**config.mk**
```make
export PLATFORM = asap7
export DESIGN_NAME = min_distance_tracker
export DESIGN_NICKNAME = d
export VERILOG_FILES = /design/src/rtl/min_distance_tracker.sv
export SDC_FILE = /design/constraint.sdc
export NUM_CORES = 1
export LEC_CHECK = 0
export BUFFER_PORTS_ARGS = -buffer_cell BUFx2_ASAP7_75t_R
export CAP_MARGIN = 10
export CORE_MARGIN = 1.2
export CORE_UTILIZATION = 35
export CORNER = TC
export CTS_BUF_LIST = BUFx8_ASAP7_75t_R
export DETAILED_ROUTE_END_ITERATION = 12
export PLACE_DENSITY = 0.64
export SETUP_SLACK_MARGIN = 5.0
export SLEW_MARGIN = 5
export SYNTH_ARGS = -nofsm -noshare
export SYNTH_HDL_FRONTEND = slang
export SYNTH_SLANG_ARGS = --single-unit
```
**constraint.sdc**
```tcl
# times in ps, capacitances in fF
create_clock -name clk -period 510 [get_ports clk]
set_input_delay 25.5 -clock clk [delete_from_list [all_inputs] [get_ports clk]]
set_output_delay 25.5 -clock clk [all_outputs]
set_load 1 [all_outputs]
```
**src/rtl/min_distance_tracker.sv**
```systemverilog
// min_distance_tracker: nearest-point reduction after the Manhattan
// distance unit; tracks running minimum, its index and query flags.
module min_distance_tracker #(
  parameter int IDX_W = 4
) (
  input  logic             clk,
  input  logic             rst_n,
  input  logic             ena,
  input  logic             start,
  input  logic             in_valid,
  output logic             in_ready,
  input  logic             in_last,
  input  logic [3:0]       dist_high,
  input  logic [3:0]       dist_low,
  output logic             out_valid,
  input  logic             out_ready,
  output logic [3:0]       min_high,
  output logic [3:0]       min_low,
  output logic [IDX_W-1:0] min_idx,
  output logic [IDX_W:0]   count,
  output logic             zero_hit,
  output logic             trunc
);

  typedef enum logic [1:0] {
    IDLE  = 2'd0,
    ACCUM = 2'd1,
    DONE  = 2'd2
  } state_t;

  localparam logic [IDX_W:0] CAP_M1 = {1'b0, {IDX_W{1'b1}}};

  state_t     state;
  logic [7:0] min_q;
  logic [7:0] d;
  logic       accept;
  logic       cap_hit;

  assign d         = {dist_high, dist_low};
  assign in_ready  = (state == ACCUM);
  assign out_valid = (state == DONE);
  assign min_high  = min_q[7:4];
  assign min_low   = min_q[3:0];
  assign accept    = in_valid & in_ready;
  assign cap_hit   = (count == CAP_M1);

  // query FSM plus running-minimum datapath; start overrides everything
  always_ff @(posedge clk or negedge rst_n) begin
    if (!rst_n) begin
      state    <= IDLE;
      min_q    <= 8'hFF;
      min_idx  <= '0;
      count    <= '0;
      zero_hit <= 1'b0;
      trunc    <= 1'b0;
    end else if (ena) begin
      if (start) begin
        state    <= ACCUM;
        min_q    <= 8'hFF;
        min_idx  <= '0;
        count    <= '0;
        zero_hit <= 1'b0;
        trunc    <= 1'b0;
      end else begin
        case (state)
          ACCUM: begin
            if (accept) begin
              if (d < min_q) begin
                min_q   <= d;
                min_idx <= count[IDX_W-1:0];
              end
              if (d == 8'h00) zero_hit <= 1'b1;
              count <= count + 1'b1;
              if (in_last) begin
                state <= DONE;
                trunc <= 1'b0;
              end else if (cap_hit) begin
                state <= DONE;
                trunc <= 1'b1;
              end
            end
          end
          DONE: begin
            if (out_ready) state <= IDLE;
          end
          default: state <= IDLE;
        endcase
      end
    end
  end

endmodule

```
Word-level counts from Yosys, hierarchy flattened
Cells that the tools add are included.

Word-level logic and storage cells: 52. Bits of input ports: 15. Output and inout bits: 21. Flip-flop bits (word level): 21.

Mux-type cells: 26. Reductions and logical operators: 11. Magnitude comparators: 1. Bitwise gates (word level): 1. Add/sub/neg operators: 1. Eq/ne operators: 6.

Operators with widths (number): 8-bit two-way mux (4); 4-bit two-way mux (4); 4-bit AND reduction (4); 5-bit two-way mux (3); 2-bit two-way mux (5); 1-bit two-way mux (9); 8-bit logical NOT (1); 8-bit less-than comparator (1); 2-bit nonzero test (4); 3-bit by 2-bit != test with 1-bit output (second input constant) (2); 5-bit by 1-bit adder with 5-bit output (second input constant) (1); 5-bit by 4-bit equality test with 1-bit output (second input constant) (1); 4-bit by 2-bit != test with 1-bit output (second input constant) (1); 2-bit one-hot mux with 2 select lines (1); 3-bit AND reduction (1); 3-bit nonzero test (1); 2-bit by 1-bit equality test with 1-bit output (second input constant) (1); 2-bit equality test (second input constant) (1); 1-bit bitwise AND (1).

Logic depth before layout (Yosys ltp)
Depth in word-level cells: 6. Mapped depth: 7. Depth with buffers taken out: 5.

Worst setup path before layout
No wires, ideal clock.

Path type: register -> register. From: register min_q[4]. To: register min_idx[3]. Library setup time: 27.8 ps. Cell stages (with the launch flop): 8. Required time: 482.2 ps. Buffers on the path: 2. Data arrival time: 243.0 ps. Clock period less this slack: 270.8 ps. Setup slack: 239.2 ps. Cell sequence: DFFASRHQNx1 AND2x2 MAJx2 OA21x2 BUFx6f OR4x1 BUFx6f OAI22x1.

Cells in the longest elaborated chain, start to end: 3.

RTL lines: start: declaration (RTL line 34) `logic [7:0] min_q;`; start signal: assignment (RTL line 51) `min_q <= 8'hFF;`; start signal: assignment (RTL line 59) `min_q <= 8'hFF;`; start signal: assignment (RTL line 69) `min_q <= d;`; 8-bit less-than comparator (RTL line 68) `if (d < min_q) begin`; 2-bit nonzero test (no source line); 4-bit AND reduction (no source line); end signal: assignment (RTL line 70) `min_idx <= count[IDX_W-1:0];`; end: declaration (RTL line 19) `output logic [IDX_W-1:0] min_idx,`.

Every way passes these cells. A chain may end at the register's enable or synchronous reset.

Worst setup path after layout
From: register min_q[6]. To: register min_idx[0].

Same word-level chain as after synthesis.

==> results by group <==
Detailed routing
  • Via density per instance: about 6.0
  • First drt pass iteration count: 4
  • Via Count: 1509
  • Remaining DRCs: 0
  • Post-Route WL: 396 µm
  • Final ANT Viol Nets: 0
  • DR iter-0 viols: 18
  • Routed len/inst: 1.58 µm

Clock network
  • Worst-path clk slew: 18 ps
  • CTS tree: done
  • Worst-skew pair later-pin latency: 46 ps
  • CTS Sinks: 21
  • CTS Buf Count: 3
  • # Post-CTS Setup Buffers: 0
  • H-tree depth: 1
  • Clock root buffer master: BUFx8
  • Max Root-Sink Buffers: 2

Critical path
  • Worst Setup Path Type: reg2reg
  • FF-to-FF Start: min_q[6]
  • Worst EP arrival: 320 ps
  • Setup crit end kind: flip-flop
  • CP max FO: 12
  • Worst setup SP type: flip-flop
  • Worst setup path start: min_q[6]
  • FF-to-FF setup slack: between 200 and 250 ps
  • RR Endpoint: min_idx[0]
  • Reg2reg path depth: 5
  • WP data required: 535 ps

Global route
  • GRT Overall Usage: 5.04%
  • Largest net degree at the start of global routing: 22
  • Global-route wire length before repair: roughly 660 µm
  • Vias in the first global route: roughly 1400
  • Overflow after GRT: 0

Outcome
  • Status: completed

Floorplan
  • Initial Util: approximately 36%
  • Standard-cell rows: 27
  • Die width: 9.92 µm
  • Die ar.: 98.5 µm²
  • I/O pin cnt: 36
  • Chip height: between 9 and 10 µm
  • Area of the core: about 54 µm²

Timing
  • Highest clock rate: 3390 MHz
  • Worst Max-Slew Pin Slew: roughly 110 ps
  • Final setup skew: 2.79 ps
  • Setup TNS: 0 ps
  • RSZ-0062 raised after global routing: false
  • Min Tclk post-route: ~290 ps
  • Max-slew headroom: ~65%
  • Period utilisation layout: 57.8%
  • Setup violations, final: 0
  • Final Slew Violations: 0
  • Fin. Hold Viols: 0
  • Final Worst Setup Slack: roughly 220 ps

Cells and area
  • Syn-to-layout area delta: 24.9%
  • Post-route cell area: approximately 25 µm²
  • Share of cells above drive strength 1: 39.6%
  • # diodes: 0
  • Nets: between 200 and 250
  • Most common cell after layout, fill and taps aside: BUFx2
  • Number of fill cells: about 320
  • Final std cells w/o fill: 251
  • Most frequent cells in the layout: BUFx2, INVx1, DFFASRHQNx1, TIEHIx1, OA21x2

Hold path
  • WHS Endpoint: trunc
  • Hold Crit Depth: 3
  • Hold Startpoint: in_last
  • Worst hold path type: in2reg

Logic synthesis
  • Most used DFF post-synth: DFFASRHQNx1
  • Syn Inst Count: between 100 and 150
  • Avg Cell Area, Syn: 0.138 µm²
  • Library cells used by synthesis: 30
  • Cell Area, Synth: between 15 and 20 µm²
  • Register bit total from synthesis: 21
  • Yosys Warn Count: 1
  • Sequential fraction of the synthesis area: around two fifths
  • Async set-reset flop share out of synthesis: 100%

Placed design
  • IO buf count: 35
  • DP HPWL: 306 µm
  • Area after DPL: ~24 µm²
  • Place WS: 218 ps
  • Gpl congestion: 0.502
  • Placed Cells: between 200 and 250

Power
  • Max VDD drop: 1.31 mV
  • Leakage: ~17 nW
  • PwrDens: 6200 mW/mm²

Job
  • Max-cap violations: 0
[final cells by class]
| class | count | area, µm² | area share, % |
|---|---|---|---|
| Tap cell | 54 | 1.57 | 6.36 |
| Multi-Input combinational cell | 89 | 9.91 | 40.1 |
| Clock buffer | 3 | 0.525 | 2.12 |
| Inverter | 26 | 1.17 | 4.71 |
| Clock inverter | 1 | 0.0583 | 0.236 |
| Tie cell | 21 | 0.919 | 3.71 |
| Timing Repair Buffer | 36 | 2.62 | 10.6 |
| Sequential cell | 21 | 7.96 | 32.2 |
[report_power, final]
| part | switching [mW] | leakage, nW | internal, mW |
|---|---|---|---|
| clock network | 0.0166 | 0.767 | 0.0206 |
| logic | 0.0247 | 13.0 | 0.0280 |
| registers | 0.0131 | 3.59 | 0.0503 |
[critical path: stages, from the launching register on]
cell and delay, ps:
DFFASRHQNx1 78, XOR2x2 42, AND5x1 38, OA21x2 35, NOR3x1 51, OAI22x1 30
[state kept, by name, summed over array words and instances (netlist names)]
| name | cells |
|---|---|
| trunc | 1 |
| state | 2 |
| min_idx | 4 |
| zero_hit | 1 |
| count | 5 |
| min_q | 8 |
[metal layers]
metal  routed length [µm]  global-route usage [%]  vias to the layer above
M7                      0                       0                        -
M6                      0                       0                        0
M5                     17                    1.84                        0
M4                     36                    1.89                       21
M3                    191                    9.71                       87
M2                    151                    11.2                      820
M1                      -                       -                      581
[metrics by stage]
stage	hold slack, ps	total power, mW	utilization, %
finish	5.99	0.153	45.5
detailed placement	46.4	0.117	44.3
floorplan	-1.17	0.104	-
global route	7.77	0.159	45.5
CTS	7.19	0.154	45.5
global placement	46.2	0.117	44.3
[synth_stat cells, types with 2 or more instances]
cell type	number	area share, %
INVx1	24	5.3
DFFASRHQNx1	21	40
OA21x2	14	7.2
NAND2x1	11	4.9
OR5x1	8	4.7
AND2x2	7	3.1
AOI21x1	5	2.9
AO21x1	4	1.8
BUFx2	4	1.5
OA22x2	4	2.9
OAI22x1	4	2.9
OR3x1	4	1.8
OR4x1	4	2.1
XOR2x2	4	3.2
BUFx6f	3	2.2
NOR2x1	3	1.3
NOR3x1	3	2.4
AND3x1	2	0.88
AND5x1	2	1.2
INVx2	2	0.59
OR2x2	2	0.88
[cells by family after synthesis]
| logic type | count (synthesis) | share of synthesized area, % |
|---|---|---|
| xor+xnor | 4 | 3.24 |
| flops | 21 | 40.2 |
| other cells | 1 | 0.221 |
| compound gates | 36 | 21.9 |
| simple gates | 48 | 24.2 |
| buf+inv | 33 | 9.57 |
| fa+ha+maj | 1 | 0.662 |
[how the worst max path moves through the flow]
| stage | depth (start not counted) | slack (ps) | endpoint |
|---|---|---|---|
| finish | 5 | 215 | min_idx[0] |
| global route | 5 | 205 | min_idx[2] |
| CTS | 5 | 215 | min_idx[0] |
| floorplan | 7 | 239 | min_idx[3] |
| detailed placement | 5 | 218 | min_q[6] |
| global placement | 5 | 221 | min_q[6] |
[repair_timing]
action / in CTS / in global routing
gates resized for setup: 0 / 0
hold buffers: 1 / 0
endpoints found under the hold margin: 13 / 0
Note: power is estimated with default switching activity, not from simulation.
